**src/rtl/tl_a_credit_scheduler.sv**
```systemverilog
// -----------------------------------------------------------------------------
// tl_a_credit_scheduler
// Channel-A scheduler for three TileLink-UL masters feeding one shared port.
// Masters are picked round-robin, and only when they have credit left. The
// winner is held in a one-entry output slot, and its master index is stamped
// onto a_source_out. Outstanding requests per master are tracked by watching
// the Channel-D handshake.
//
// Optional feature macro: TL_A_SCHED_TIMEOUT_EN
//   Adds a per-master response watchdog. When the macro is undefined,
//   timeout_err is tied to zero.
//
// Ports
//   clk, reset_n         clock, asynchronous active-low reset
//   a_valid / a_ready    per-master request handshake (a_ready is combinational)
//   a_opcode..a_data     packed per-master payload; master i owns slice i
//   a_valid_out          slot valid toward the crossbar
//   a_ready_out          crossbar accept
//   a_*_out              registered payload of the granted request
//   a_source_out         index of the granted master
//   d_valid_in, d_ready_in, d_source_in   observed Channel-D handshake
//   outst_cnt            per-master outstanding count, 3 bits each
//   unexp_d_err          sticky: response arrived for a master with count 0
//   timeout_err          sticky per-master watchdog flag
// -----------------------------------------------------------------------------
module tl_a_credit_scheduler #(
   parameter int unsigned ADDR_WIDTH     = 32,
   parameter int unsigned DATA_WIDTH     = 32,
   parameter int unsigned MASK_WIDTH     = DATA_WIDTH / 8,
   parameter int unsigned SIZE_WIDTH     = 3,
   parameter int unsigned SRC_WIDTH      = 2,
   parameter int unsigned OPCODE_WIDTH   = 3,
   parameter int unsigned PARAM_WIDTH    = 3,
   parameter int unsigned MAX_OUTST      = 4,
   parameter int unsigned TIMEOUT_CYCLES = 1024
) (
   input  logic                      clk,
   input  logic                      reset_n,
   input  logic [2:0]                a_valid,
   output logic [2:0]                a_ready,
   input  logic [3*OPCODE_WIDTH-1:0] a_opcode,
   input  logic [3*PARAM_WIDTH-1:0]  a_param,
   input  logic [3*SIZE_WIDTH-1:0]   a_size,
   input  logic [3*ADDR_WIDTH-1:0]   a_address,
   input  logic [3*MASK_WIDTH-1:0]   a_mask,
   input  logic [3*DATA_WIDTH-1:0]   a_data,
   output logic                      a_valid_out,
   input  logic                      a_ready_out,
   output logic [OPCODE_WIDTH-1:0]   a_opcode_out,
   output logic [PARAM_WIDTH-1:0]    a_param_out,
   output logic [SIZE_WIDTH-1:0]     a_size_out,
   output logic [ADDR_WIDTH-1:0]     a_address_out,
   output logic [MASK_WIDTH-1:0]     a_mask_out,
   output logic [DATA_WIDTH-1:0]     a_data_out,
   output logic [SRC_WIDTH-1:0]      a_source_out,
   input  logic                      d_valid_in,
   input  logic                      d_ready_in,
   input  logic [SRC_WIDTH-1:0]      d_source_in,
   output logic [8:0]                outst_cnt,
   output logic                      unexp_d_err,
   output logic [2:0]                timeout_err
);

   localparam int unsigned N_MST = 3;
   localparam int unsigned CNT_W = 3;

   // Reject configurations the 3-bit counters or the watchdog cannot represent.
   if (MAX_OUTST < 1 || MAX_OUTST > 7) begin : g_bad_max_outst
      $error("MAX_OUTST must be within 1..7");
   end
   if (TIMEOUT_CYCLES < 2) begin : g_bad_timeout
      $error("TIMEOUT_CYCLES must be at least 2");
   end

   typedef enum logic {
      S_EMPTY = 1'b0,
      S_FULL  = 1'b1
   } state_t;

   state_t                          r_state;
   state_t                          w_state_nxt;
   logic                            w_load_en;
   logic [1:0]                      r_ptr;
   logic [1:0]                      w_sel;
   logic [1:0]                      w_idx;
   logic                            w_sel_valid;
   logic [N_MST-1:0]                w_elig;
   logic [N_MST-1:0]                w_inc;
   logic [N_MST-1:0]                w_dec;
   logic                            w_accept;
   logic                            w_unexp;
   logic [N_MST-1:0][CNT_W-1:0]     r_cnt;
   logic [N_MST-1:0][CNT_W-1:0]     w_cnt_nxt;
   logic                            r_unexp;

   logic [OPCODE_WIDTH-1:0]         w_pl_opcode, r_opcode;
   logic [PARAM_WIDTH-1:0]          w_pl_param,  r_param;
   logic [SIZE_WIDTH-1:0]           w_pl_size,   r_size;
   logic [ADDR_WIDTH-1:0]           w_pl_addr,   r_addr;
   logic [MASK_WIDTH-1:0]           w_pl_mask,   r_mask;
   logic [DATA_WIDTH-1:0]           w_pl_data,   r_data;
   logic [SRC_WIDTH-1:0]            r_source;

   // Eligibility uses the registered count only, so a response arriving in the
   // same cycle does not free a credit until the next cycle.
   always_comb begin
      w_elig = '0;
      for (int unsigned i = 0; i < N_MST; i++) begin
         w_elig[i] = a_valid[i] && (r_cnt[i] < CNT_W'(MAX_OUTST));
      end
   end

   // Round-robin search starting at the master just after the last winner.
   always_comb begin
      w_sel_valid = 1'b0;
      w_sel       = '0;
      w_idx       = '0;
      for (int unsigned k = 1; k <= N_MST; k++) begin
         w_idx = 2'((32'(r_ptr) + k) % N_MST);
         if (!w_sel_valid && w_elig[w_idx]) begin
            w_sel_valid = 1'b1;
            w_sel       = w_idx;
         end
      end
   end

   // Slot state register.
   always_ff @(posedge clk or negedge reset_n) begin
      if (!reset_n) begin
         r_state <= S_EMPTY;
      end else begin
         r_state <= w_state_nxt;
      end
   end

   // Slot next state and load enable; a draining slot can reload in the same cycle.
   always_comb begin
      w_state_nxt = r_state;
      w_load_en   = 1'b0;
      case (r_state)
         S_EMPTY: w_load_en = 1'b1;
         S_FULL:  w_load_en = a_ready_out;
         default: w_load_en = 1'b0;
      endcase
      if (w_load_en) begin
         w_state_nxt = w_sel_valid ? S_FULL : S_EMPTY;
      end
   end

   // One-hot grant. It is held low while reset is asserted.
   always_comb begin
      a_ready = '0;
      if (reset_n && w_load_en && w_sel_valid) begin
         a_ready[w_sel] = 1'b1;
      end
   end

   assign w_accept = |(a_ready & a_valid);

   // Select the winning master's payload slice.
   always_comb begin
      w_pl_opcode = '0;
      w_pl_param  = '0;
      w_pl_size   = '0;
      w_pl_addr   = '0;
      w_pl_mask   = '0;
      w_pl_data   = '0;
      for (int unsigned i = 0; i < N_MST; i++) begin
         if (w_sel == 2'(i)) begin
            w_pl_opcode = a_opcode [i*OPCODE_WIDTH +: OPCODE_WIDTH];
            w_pl_param  = a_param  [i*PARAM_WIDTH  +: PARAM_WIDTH];
            w_pl_size   = a_size   [i*SIZE_WIDTH   +: SIZE_WIDTH];
            w_pl_addr   = a_address[i*ADDR_WIDTH   +: ADDR_WIDTH];
            w_pl_mask   = a_mask   [i*MASK_WIDTH   +: MASK_WIDTH];
            w_pl_data   = a_data   [i*DATA_WIDTH   +: DATA_WIDTH];
         end
      end
   end

   // Output slot payload, source stamp and round-robin pointer.
   always_ff @(posedge clk or negedge reset_n) begin
      if (!reset_n) begin
         r_opcode <= '0;
         r_param  <= '0;
         r_size   <= '0;
         r_addr   <= '0;
         r_mask   <= '0;
         r_data   <= '0;
         r_source <= '0;
         r_ptr    <= 2'd2;
      end else if (w_accept) begin
         r_opcode <= w_pl_opcode;
         r_param  <= w_pl_param;
         r_size   <= w_pl_size;
         r_addr   <= w_pl_addr;
         r_mask   <= w_pl_mask;
         r_data   <= w_pl_data;
         r_source <= SRC_WIDTH'(w_sel);
         r_ptr    <= w_sel;
      end
   end

   // Credit bookkeeping. A D source of 3 or more matches no master.
   always_comb begin
      w_inc     = '0;
      w_dec     = '0;
      w_cnt_nxt = r_cnt;
      w_unexp   = 1'b0;
      for (int unsigned i = 0; i < N_MST; i++) begin
         w_inc[i] = a_valid[i] && a_ready[i];
         w_dec[i] = d_valid_in && d_ready_in && (d_source_in == SRC_WIDTH'(i));
         if (w_inc[i] && !w_dec[i]) begin
            w_cnt_nxt[i] = r_cnt[i] + CNT_W'(1);
         end else if (w_dec[i] && !w_inc[i] && (r_cnt[i] != '0)) begin
            w_cnt_nxt[i] = r_cnt[i] - CNT_W'(1);
         end
         if (w_dec[i] && (r_cnt[i] == '0)) begin
            w_unexp = 1'b1;
         end
      end
   end

   always_ff @(posedge clk or negedge reset_n) begin
      if (!reset_n) begin
         r_cnt   <= '0;
         r_unexp <= 1'b0;
      end else begin
         r_cnt <= w_cnt_nxt;
         if (w_unexp) begin
            r_unexp <= 1'b1;
         end
      end
   end

`ifdef TL_A_SCHED_TIMEOUT_EN
   localparam int unsigned WD_W = $clog2(TIMEOUT_CYCLES) + 1;

   logic [N_MST-1:0][WD_W-1:0] r_wd;
   logic [N_MST-1:0]           r_timeout;

   // Watchdog: counts cycles with requests outstanding and no response.
   // It saturates at the limit because the flag is already sticky.
   always_ff @(posedge clk or negedge reset_n) begin
      if (!reset_n) begin
         r_wd      <= '0;
         r_timeout <= '0;
      end else begin
         for (int unsigned i = 0; i < N_MST; i++) begin
            if ((r_cnt[i] == '0) || w_dec[i]) begin
               r_wd[i] <= '0;
            end else if (r_wd[i] != WD_W'(TIMEOUT_CYCLES - 1)) begin
               r_wd[i] <= r_wd[i] + WD_W'(1);
            end
            if (r_wd[i] == WD_W'(TIMEOUT_CYCLES - 1)) begin
               r_timeout[i] <= 1'b1;
            end
         end
      end
   end

   assign timeout_err = r_timeout;
`else
   assign timeout_err = '0;
`endif

   assign a_valid_out   = (r_state == S_FULL);
   assign a_opcode_out  = r_opcode;
   assign a_param_out   = r_param;
   assign a_size_out    = r_size;
   assign a_address_out = r_addr;
   assign a_mask_out    = r_mask;
   assign a_data_out    = r_data;
   assign a_source_out  = r_source;
   assign outst_cnt     = r_cnt;
   assign unexp_d_err   = r_unexp;

endmodule

```
**config.mk**
```make
export PLATFORM = ihp-sg13g2
export DESIGN_NAME = tl_a_credit_scheduler
export DESIGN_NICKNAME = d
export VERILOG_FILES = /design/src/rtl/tl_a_credit_scheduler.sv
export SDC_FILE = /design/constraint.sdc
export NUM_CORES = 1
export LEC_CHECK = 0
export ABC_AREA = 1
export BUFFER_PORTS_ARGS = -buffer_cell sg13g2_buf_2
export CORE_MARGIN = 30
export CORE_UTILIZATION = 46
export CTS_BUF_LIST = sg13g2_buf_4
export CTS_CLUSTER_SIZE = 6
export DETAILED_ROUTE_END_ITERATION = 12
export PLACE_DENSITY = 0.83
export SKIP_CTS_REPAIR_TIMING = 1
export SYNTH_ARGS = -nofsm -noshare
export SYNTH_HDL_FRONTEND = slang
export SYNTH_SLANG_ARGS = --single-unit
```
**constraint.sdc**
```tcl
create_clock -name clk -period 1.8 [get_ports clk]
set_input_delay 0.18 -clock clk [delete_from_list [all_inputs] [get_ports clk]]
set_output_delay 0.18 -clock clk [all_outputs]
set_load 0.05 [all_outputs]
```
# == After elaboration in Yosys (flattened, before gate mapping) ==
# Index checks and enable logic that the tools add are counted.
# W data, S select, Z words.
# op_classes
muxes,44
n_lt_le_gt_ge,8
n_eq_ne,4
n_addsub,9
bitwise_logic,2
div_mod_pow,3
reduce_logical,47
# ops
operator,count
$mux W32,6
$mod A32 B2 Y32 const B,3
$mux W3,16
$logic_and A1 B1 Y1,27
$lt A2 B3 Y1 const B,4
$mux W4,3
$mux W1,11
$add A3 B1 Y3 const B,3
$logic_not A3 Y1,3
$lt A3 B3 Y1 const B,3
$reduce_bool A3 Y1,3
$sub A3 B1 Y3 const B,3
$logic_not A1 Y1,8
$add A2 B2 Y3 const B,2
$bmux W1 S2,3
$mux W2,3
$reduce_bool A2 Y1,3
$eq A2 B1 Y1 const B,2
$eq A2 B2 Y1 const B,2
$logic_not A2 Y1,2
$add A2 B1 Y3 const B,1
$and A3 B3 Y3,1
$reduce_or A3 Y1,1
$demux W1 S2,1
3 further kinds,3
# word_totals
input_bits,241
out_inout_bits,96
ff_bits,92

# == Depth between registers and ports, before layout ==
# Gate-level depths: netlist (run 1).
# depth
depth_word,22
mapped_depth,17
depth_no_buf,15

# == Least setup slack after synthesis (run 1) ==
# Ideal clock, no wire load.
# synth_path
path_kind,register to register
start,reg r_cnt (netlist bit outst_cnt[2])
end,reg r_cnt (netlist bit outst_cnt[8])
n_path_buf,1
path_slack_ps,186
arrival_ps,1490
path_stages_with_launch,17
path_cell_list,dfrbpq_1 -> inv_1 -> nand2_2 -> nor2_1 -> nor2_1 -> nand2_2 -> nor2_2 -> nand3_1 -> nand2_1 -> buf_4 -> nand2_1 -> inv_1 -> nand3_1 -> nand3_1 -> nand2_1 -> nor2b_1 -> a21oi_1
# synth_via
elab_chain_cells,21
# synth_rtl
element,line,source
"start, declared",92,logic [N_MST-1:0][CNT_W-1:0] r_cnt;
"start signal, assigned",228,r_cnt <= w_cnt_nxt;
$lt A3 B3 Y1 (*),109,w_elig[i] = a_valid[i] && (r_cnt[i] < CNT_W'(MAX_OUTST));
$logic_and A1 B1 Y1 (*),109,
$bmux W1 S2,120,if (!w_sel_valid && w_elig[w_idx]) begin
$mux W1 (not written as such),120,
$mux W1,120,
$logic_not A1 Y1,120,
$logic_and A1 B1 Y1,120,
$mux W1,120,
[5 not listed],n/a,
$mux W1 (not written as such),154,a_ready[w_sel] = 1'b1;
$demux W1 S2,154,
$mux W3 (*),153,if (reset_n && w_load_en && w_sel_valid) begin
net a_ready[2],40,"output logic [2:0] a_ready,"
$logic_and A1 B1 Y1 (*),210,w_inc[i] = a_valid[i] && a_ready[i];
$logic_not A1 Y1,214,end else if (w_dec[i] && !w_inc[i] && (r_cnt[i] != '0)) begin
$logic_and A1 B1 Y1 (2 in a row),214,
$reduce_bool A2 Y1 (no source line),n/a,
# Mark *: on every way through the listed nets, which the timed path passes. The rest lies on a longest branch. The select of a mux whose other input is x is not followed.
# A chain may end at the register's enable or synchronous reset.

# == Worst setup path after layout (run 1) ==
# layout_path
start,reg r_cnt (netlist bit outst_cnt[5])
end,out a_ready[1]
# layout_via
elab_chain_cells,16
# layout_rtl
element,line
$lt A3 B3 Y1 (*),109
$logic_and A1 B1 Y1 (*),109
$bmux W1 S2,120
$mux W1 (not written as such),120
$mux W1,120
$logic_not A1 Y1,120
$logic_and A1 B1 Y1,120
$mux W1,120
$logic_not A1 Y1,120
$logic_and A1 B1 Y1,120
$mux W2,120
$lt A2 B3 Y1 (not written as such) / $ge A2 B1 Y1 (equally long branches),154
$logic_and A1 B1 Y1 (not written as such),154
$mux W1 (not written as such),154
$demux W1 S2,154
$mux W3 (*),153
"end, declared",40
# Every way passes the cells marked *; elsewhere a longest branch is shown, timed or not. The select of a mux whose other input is x is not followed.

==> results of run 1 <==
## worst max-delay path: cells and delay by family, from the launching register on
| kind | cells | cell delay, ns |
|---|---|---|
| compound gates | 1 | 0.08 |
| flops | 1 | 0.20 |
| simple gates | 5 | 0.46 |
| buf+inv | 5 | 0.44 |
## synthesized netlist by cell type
cell type	count
a221oi_1	37
a21o_1	41
inv_2	3
buf_1	35
nand3b_1	3
a22oi_1	78
tielo	1
a21oi_1	45
nor2_2	5
buf_8	2
nor2b_2	1
nand2_2	7
xnor2_1	4
inv_1	59
nor2_1	9
buf_2	10
and2_1	2
nand2b_1	3
nand2_1	105
nor3_1	3
nor3_2	1
nand3_1	8
o21ai_1	5
nand4_1	3
buf_4	2
nor4_1	3
xor2_1	1
nor2b_1	5
dfrbpq_1	91
## routing by layer
| metal | vias to the layer above | wire length, um |
|---|---|---|
| Metal3 | 193 | 13000 |
| Metal4 | 0 | 1580 |
| Metal5 | - | 0 |
| Metal1 | 2894 | - |
| Metal2 | 2586 | 17900 |
## worst paths after layout
check | end | slack [ns] | cells after the start
max | a_ready[1] | 0.14 | 11
min | a_data_out[18] | 0.06 | 3
max reg2reg | a_address_out[30] | 0.14 | 14
min reg2reg | a_opcode_out[1] | 0.30 | 2
max in group asynchronous | outst_cnt[0] | 0.70 | 5
min in group asynchronous | a_data_out[14] | 0.29 | 2
## state kept, by name (all words and copies together), names as in the netlist
name	cells
a_address_out	32
a_source_out	1
a_param_out	3
a_mask_out	4
a_opcode_out	3
outst_cnt	9
r_ptr	2
a_data_out	32
a_size_out	3
unexp_d_err	1
a_valid_out	1
## kinds of logic (layout without fill, tap and decap cells)
kind of cell | Yosys count | in the layout | synth area share
xor gates and xnor gates | 5 | 5 | 0.00812
and+or+nand+nor | 158 | 158 | 0.143
buffers and inverters | 111 | 510 | 0.0854
DFF | 91 | 91 | 0.499
other | 1 | 3 | 0.000812
AOI/OAI and AO/OA | 206 | 206 | 0.264
## where the power goes
group / switching, mW / internal, mW
clock network: 0.461 / 0.354
registers: 0.329 / 4.05
logic: 3.73 / 1.83
## cell type report
class / count / area [um^2]
fillers: 1022 / 6280
tie cells: 3 / 21.8
repair buffers: 426 / 3780
multi-input cells: 369 / 3720
inverters: 62 / 343
clock buffers: 17 / 247
clock inverters: 5 / 27.2
flip-flops and latches: 91 / 4460
## metrics by stage
stage          cells  TNS (ns)  area, um^2  setup WS [ns]
6_report         973         0       12600          0.136
3_3_place_gp     948         0       12300          0.148
4_1_cts          970   -0.0570       12500        -0.0570
5_1_grt          973   -0.0765       12600        -0.0274
3_5_place_dp     948         0       12300         0.0712
2_1_floorplan    574         0        8960          0.186
==> run_results.csv, run 1 <==
group,metric,value,unit
run_status,outcome,"complete, but fails checks",
run_status,violations,"max-fanout violations",
finish,final_util,0.667,
sta,finalHoldViolCount,0,
synth,synthTopCellsByArea,"dfrbpq_1 50%, a22oi_1 9.5%, nand2_1 8.5%, a221oi_1 6.0%, a21o_1 5.8%",
min_path,hp-class,"in2reg",
clocking,htreeDepth,4,
setup_path,crit_chain,"inv_1 > nand2_1 > inv_2 > o21ai_1 > nor2_2 > nor3_2 > nor2b_2 > buf_2 > nand2_1 > inv_1 > buf_4",
global_routing,overflow,0,
setup_path,arrival,1.48,ns
clocking,clock_path_buffers,2,
placement,port_buffers,333,
min_path,min-delay-start,"a_data[18]",
finish,synthToLayoutAreaGrowth,40.9,%
finish,final_cell_mix,"348 x buf_2, 104 x nand2_1, 90 x dfrbpq_1",
placement,dpl.hpwl,28400,um
floorplan,core,0.0189,mm^2
setup_path,cp_max_fo,5,
sta,slew_violations,0,
synth,synth_warnings,1,
floorplan,ios,337,
sta,drv_fanout,1,
global_routing,antenna_found_initial,0,
power,p_per_area,854,mW/mm^2
sta,worst_slew_pin_slew,0.320,ns
global_routing,grt_util_metal3,0.146,
global_routing,grt_use_metal2,0.285,
sta,timing.slew.headroom,0.872,
route,dr_total_vias,5673,
setup_path,cpPeakStageDelay,0.20,ns
synth,yosys_register_bits,91,
floorplan,die_w,199,um
global_routing,use_metal4,0.00178,
clocking,numClockSinks,91,
global_routing,grt_pass1_wl,44600,um
placement,gp_congestion,0.607,
power,peakVddDrop,17.8,mV
setup_path,r2r-start,"r_ptr[1]",
synth,ys_types,29,
floorplan,rows,36,
route,drtIter0Drc,339,
global_routing,grt_max_degree,17,
route,dr.pass1.iters,5,
global_routing,first_global_vias,5580,
finish,drive_gt1_frac,0.400,
global_routing,grt.total_usage,0.104,
clocking,cts_buffers,17,
clocking,clkSlewWorstSetupHoldPaths,0.05,ns
setup_path,critPathLaunch,"outst_cnt[5]",
route,route.antenna.remaining_nets,0,
synth,yosysTopAreaCellShare,0.499,
clocking,cts_root_buf,"buf_4",
synth,syn_area,0.00894,mm^2
floorplan,initial_utilization,0.474,
synth,synth_cells,572,
setup_path,cpMaxStageDelayCell,"dfrbpq_1",
route,remaining_drc_errors,0,
sta,whs,0.0624,ns
global_routing,top_usage_layer,"Metal2",
finish,n_antenna_cell,0,
setup_path,worstPathRequired,1.62,ns
sta,period_share,0.925,
sta,max_freq,0.601,GHz
route,wl_per_cell,33.3,um
floorplan,die_h,199,um
power,p_leak,464,nW
clocking,clock_latency,0.29,ns
sta,period_needed,1.66,ns
synth,synth_top_area_cell,"dfrbpq_1",
floorplan,fp.dieArea,0.0398,mm^2
flow_run,max_cap_viol_count,0,
setup_path,cp-end-kind,"primary output",
sta,finalSetupViolCount,0,
route,via_per_inst,5.83,
finish,fin_nets,1211,
sta,skew,0.00848,ns
setup_path,crit_path_start_kind,"flip-flop",
floorplan,tap_cells,0,
route,drt-total-wl,32400,um
finish,final_common_cell,"buf_2",
setup_path,path_class,"reg2out",
power,finalPower,10.8,mW
clocking,cts_tree,"built",
synth,syn_avg_cell_area,15.6,um^2
synth,yosysSeqAreaShare,0.499,
(Power assumes the default switching activity.)
==> inputs of run 2 (changes only) <==
--- a/config.mk
+++ b/config.mk
@@ -7,12 +7,14 @@
 export LEC_CHECK = 0
 export ABC_AREA = 1
 export BUFFER_PORTS_ARGS = -buffer_cell sg13g2_buf_2
+export CELL_PAD_IN_SITES_DETAIL_PLACEMENT = 1
+export CELL_PAD_IN_SITES_GLOBAL_PLACEMENT = 1
 export CORE_MARGIN = 30
-export CORE_UTILIZATION = 46
+export CORE_UTILIZATION = 34
 export CTS_BUF_LIST = sg13g2_buf_4
 export CTS_CLUSTER_SIZE = 6
 export DETAILED_ROUTE_END_ITERATION = 12
-export PLACE_DENSITY = 0.83
+export PLACE_DENSITY_LB_ADDON = 0.1
 export SKIP_CTS_REPAIR_TIMING = 1
 export SYNTH_ARGS = -nofsm -noshare
 export SYNTH_HDL_FRONTEND = slang
==> run_results.csv, run 2 (synthesized netlist as in run 1, its figures left out) <==
group,metric,value,unit
run_status,outcome,"complete, but fails checks",
run_status,violations,"max-fanout violations",
finish,final_cell_mix,"359 x buf_2, 100 x nand2_1, 87 x dfrbpq_1",
clocking,numClockSinks,91,
sta,slew_violations,0,
floorplan,die_h,222,um
finish,fin_nets,1223,
clocking,cts_buffers,17,
floorplan,ios,337,
placement,dpl.hpwl,31400,um
route,wl_per_cell,36.4,um
min_path,hp-class,"in2reg",
route,route.antenna.remaining_nets,0,
power,peakVddDrop,27.6,mV
global_routing,grt.total_usage,0.0924,
route,dr.pass1.iters,4,
global_routing,antenna_found_initial,0,
placement,port_buffers,333,
route,drt-total-wl,35800,um
setup_path,crit_path_start_kind,"flip-flop",
global_routing,overflow,0,
global_routing,first_global_vias,6133,
finish,multi_input_area,0.00374,mm^2
setup_path,cp-end-kind,"primary output",
route,dr_total_vias,5773,
clocking,htreeDepth,4,
sta,max_freq,0.564,GHz
setup_path,cp_max_fo,5,
setup_path,path_class,"reg2out",
sta,skew,0.00706,ns
sta,whs,0.0537,ns
power,p_per_area,861,mW/mm^2
finish,n_antenna_cell,0,
floorplan,core,0.0257,mm^2
finish,final_common_cell,"buf_2",
sta,fin_setup_tns,0,ns
floorplan,initial_utilization,0.348,
route,wl_metal3,14900,um
placement,gp_congestion,0.608,
floorplan,rows,42,
clocking,cts_root_buf,"buf_4",
sta,period_needed,1.77,ns
floorplan,die_w,222,um
sta,finalSetupViolCount,0,
clocking,clock_latency,0.30,ns
clocking,cts_tree,"built",
sta,drv_fanout,1,
clocking,clock_path_buffers,2,
finish,register_area,0.00447,mm^2
finish,synthToLayoutAreaGrowth,43.1,%
route,remaining_drc_errors,0,
flow_run,max_cap_viol_count,0,
sta,grt_setup_unrepaired,"true",
global_routing,grt_max_degree,17,
route,drtIter0Drc,340,
sta,worst_slew_pin_slew,0.423,ns
setup_path,worstPathRequired,1.62,ns
finish,fill_cells,1905,
sta,finalHoldViolCount,0,
sta,period_share,0.984,
finish,final_util,0.498,
clocking,clkSlewWorstSetupHoldPaths,0.05,ns
power,p_leak,781,nW
sta,timing.slew.headroom,0.831,
global_routing,grt_pass1_wl,49100,um
floorplan,fp.dieArea,0.0494,mm^2
setup_path,arrival,1.59,ns
floorplan,tap_cells,0,
route,via_per_inst,5.86,
route,routed-wl-metal4,954,um
finish,drive_gt1_frac,0.422,
route,wl_metal2,20000,um
-- run 2: per-layer routing --
layer,global-route usage,part of all wire,up-vias
Metal1,-,-,2909
Metal2,0.241,0.56,2744
Metal3,0.137,0.42,120
Metal4,0.00258,0.027,0
Metal5,0,0,-
-- run 2: per-stage QoR --
stage	power [mW]	instances	setup WS, ns	instance area, um^2
floorplan	8.02	574	0.186	8960
global placement	9.88	948	0.194	12300
detailed placement	10.1	948	0.0593	12300
CTS	10.9	970	-0.169	12600
global route	11.7	985	-0.115	12800
finish	11.0	985	0.0283	12800
-- run 2: layout make-up --
type                            count  share of cell area
Timing Repair Buffer              438               0.309
Tie cell                            3             0.00170
Clock buffer                       17              0.0193
Sequential cell                    91               0.349
Clock inverter                      5             0.00213
Multi-Input combinational cell    369               0.292
Inverter                           62              0.0271
-- run 2: worst paths after layout --
kind                                start                to  slack [ns]  cells past startpoint
max                          outst_cnt[2]        a_ready[0]        0.03                     13
min                            a_data[14]    a_data_out[14]        0.05                      3
max reg2reg                  outst_cnt[2]  a_address_out[3]        0.08                     15
min reg2reg                a_data_out[25]    a_data_out[25]        0.30                      2
max in group asynchronous         reset_n     a_size_out[1]        0.66                      5
min in group asynchronous         reset_n      outst_cnt[5]        0.13                      1
-- run 2: power breakdown --
| group | switching [mW] | internal (mW) |
|---|---|---|
| combinational | 3.88 | 1.95 |
| sequential | 0.328 | 4.06 |
| clock | 0.447 | 0.353 |
| total | 4.66 | 6.36 |
-- run 2: worst max-delay path, stage by stage (launching register included) --
cell and delay, ns:
dfrbpq_2 0.21, inv_1 0.07, nand2_2 0.08, nand2_1 0.05, nand2_1 0.08, nor2_2 0.11, nor2_2 0.06, nand3_1 0.06
nand2_2 0.10, nor2_2 0.15, buf_2 0.13, nand2_2 0.06, inv_2 0.04, buf_8 0.08
==> inputs of run 3 (changes only) <==
--- a/config.mk
+++ b/config.mk
@@ -14,7 +14,7 @@
 export CTS_BUF_LIST = sg13g2_buf_4
 export CTS_CLUSTER_SIZE = 6
 export DETAILED_ROUTE_END_ITERATION = 12
-export PLACE_DENSITY_LB_ADDON = 0.1
+export PLACE_DENSITY = 0.85
 export SKIP_CTS_REPAIR_TIMING = 1
 export SYNTH_ARGS = -nofsm -noshare
 export SYNTH_HDL_FRONTEND = slang
==> run_results.csv, run 3 (synthesized netlist as in run 1, its figures left out) <==
group,metric,value,unit
global_routing,grt.total_usage,0.0901,
global_routing,overflow,0,
sta,worst_slew_pin_slew,0.346,ns
setup_path,crit_top_cell,"nor2_2",
sta,grt_setup_unrepaired,"true",
clocking,clkSlewWorstSetupHoldPaths,0.05,ns
min_path,hp-class,"in2reg",
finish,register_area,0.00447,mm^2
run_status,violations,"max-fanout violations",
clocking,clock_latency,0.30,ns
sta,finalSetupViolCount,0,
floorplan,core,0.0257,mm^2
route,dr.pass1.iters,4,
clocking,cts_tree,"built",
sta,slew_violations,0,
placement,pre_cts_slack,0.0431,ns
placement,gp_congestion,0.616,
finish,final_cell_mix,"347 x buf_2, 103 x nand2_1, 87 x dfrbpq_1",
setup_path,r2r_cells,12,
finish,multi_input_area,0.00372,mm^2
global_routing,grt_pass1_wl,48100,um
clocking,cts_buffers,17,
run_status,outcome,"complete, but fails checks",
sta,worst_slack,0.0944,ns
finish,drive_gt1_frac,0.408,
route,route.antenna.remaining_nets,0,
finish,fill_cells,1891,
finish,fin_nets,1218,
power,finalPower,10.9,mW
floorplan,fp.dieArea,0.0494,mm^2
placement,dpl.hpwl,30400,um
route,dr_total_vias,5717,
route,via_per_inst,5.83,
setup_path,cp_max_fo,6,
floorplan,initial_utilization,0.348,
sta,whs,0.0525,ns
clocking,clock_path_buffers,2,
route,remaining_drc_errors,0,
setup_path,cp-end-kind,"primary output",
finish,final_common_cell,"buf_2",
setup_path,critPathLaunch,"r_ptr[1]",
global_routing,grt_max_degree,17,
setup_path,crit_path_start_kind,"flip-flop",
setup_path,arrival,1.53,ns
floorplan,ios,337,
route,wl_per_cell,35.7,um
setup_path,cpMaxStageDelayCell,"dfrbpq_2",
setup_path,path_class,"reg2out",
min_path,whs_path_depth,3,
setup_path,worstPathRequired,1.62,ns
floorplan,tap_cells,0,
flow_run,max_cap_viol_count,0,
global_routing,antenna_found_initial,0,
route,drtIter0Drc,303,
sta,max_freq,0.586,GHz
global_routing,first_global_vias,6114,
power,peakVddDrop,9.56,mV
placement,port_buffers,333,
route,drt-total-wl,35000,um
clocking,htreeDepth,4,
finish,final_util,0.495,
floorplan,die_h,222,um
sta,finalHoldViolCount,0,
power,p_per_area,861,mW/mm^2
placement,place_inst,950,
sta,period_share,0.948,
floorplan,rows,42,
sta,drv_fanout,1,
min_path,min-delay-start,"a_data[20]",
finish,synthToLayoutAreaGrowth,42.2,%
sta,period_needed,1.71,ns
sta,timing.slew.headroom,0.862,
finish,n_antenna_cell,0,
setup_path,r2r-start,"r_ptr[1]",
clocking,cts_root_buf,"buf_4",
clocking,numClockSinks,91,
setup_path,crit_chain,"nor2_2 > nand2_1 > o21ai_1 > nor2_2 > nand3_1 > nand2_2 > nor2_2 > buf_1 > nand2_1 > inv_1 > buf_4",
sta,skew,0.00633,ns
floorplan,die_w,222,um
power,p_leak,785,nW
finish,final_cells,980,
setup_path,cpPeakStageDelay,0.21,ns
-- run 3: changes by cell type in the layout (fill, tap and decap cells not counted), sizes merged --
| cell | before | now |
|---|---|---|
| buf | 455 | 450 |
-- run 3: final timing paths --
path / endpoint / slack (ns)
max: a_ready[0] / 0.09
min in group asynchronous: outst_cnt[8] / 0.28
min reg2reg: a_address_out[14] / 0.30
max in group asynchronous: a_data_out[1] / 0.67
min: a_data_out[20] / 0.05
max reg2reg: a_address_out[8] / 0.11
-- run 3: layout make-up --
| type | count | share of cell area |
|---|---|---|
| flip-flops and latches | 91 | 0.351 |
| repair buffers | 433 | 0.305 |
| multi-input cells | 369 | 0.293 |
| inverters | 62 | 0.0273 |
| clock buffers | 17 | 0.0194 |
| clock inverters | 5 | 0.00214 |
| tie cells | 3 | 0.00171 |
-- run 3: stage by stage --
step           setup TNS (ns)  area, um^2
2_1_floorplan               0        8960
4_1_cts               -0.0753       12600
6_report                    0       12700
3_5_place_dp                0       12300
5_1_grt                -0.106       12700
3_3_place_gp                0       12300
-- run 3: critical path: cells and delay by family, from the launching register on --
kind	cells	cell delay, ns
and+or+nand+nor	7	0.66
AOI/OAI and AO/OA	1	0.08
DFF	1	0.21
buffers and inverters	3	0.28
-- run 3: routing by layer --
layer | GRT usage | wire length [um] | vias to the layer above
Metal5 | 0 | 0 | -
Metal4 | 0.000801 | 621 | 0
Metal3 | 0.140 | 15200 | 84
Metal2 | 0.229 | 19200 | 2724
Metal1 | - | - | 2909
-- run 3: where the power goes --
part / switching (mW) / total [mW] / internal (mW)
registers: 0.337 / 4.39 / 4.06
logic: 3.84 / 5.74 / 1.90
clock network: 0.456 / 0.810 / 0.353
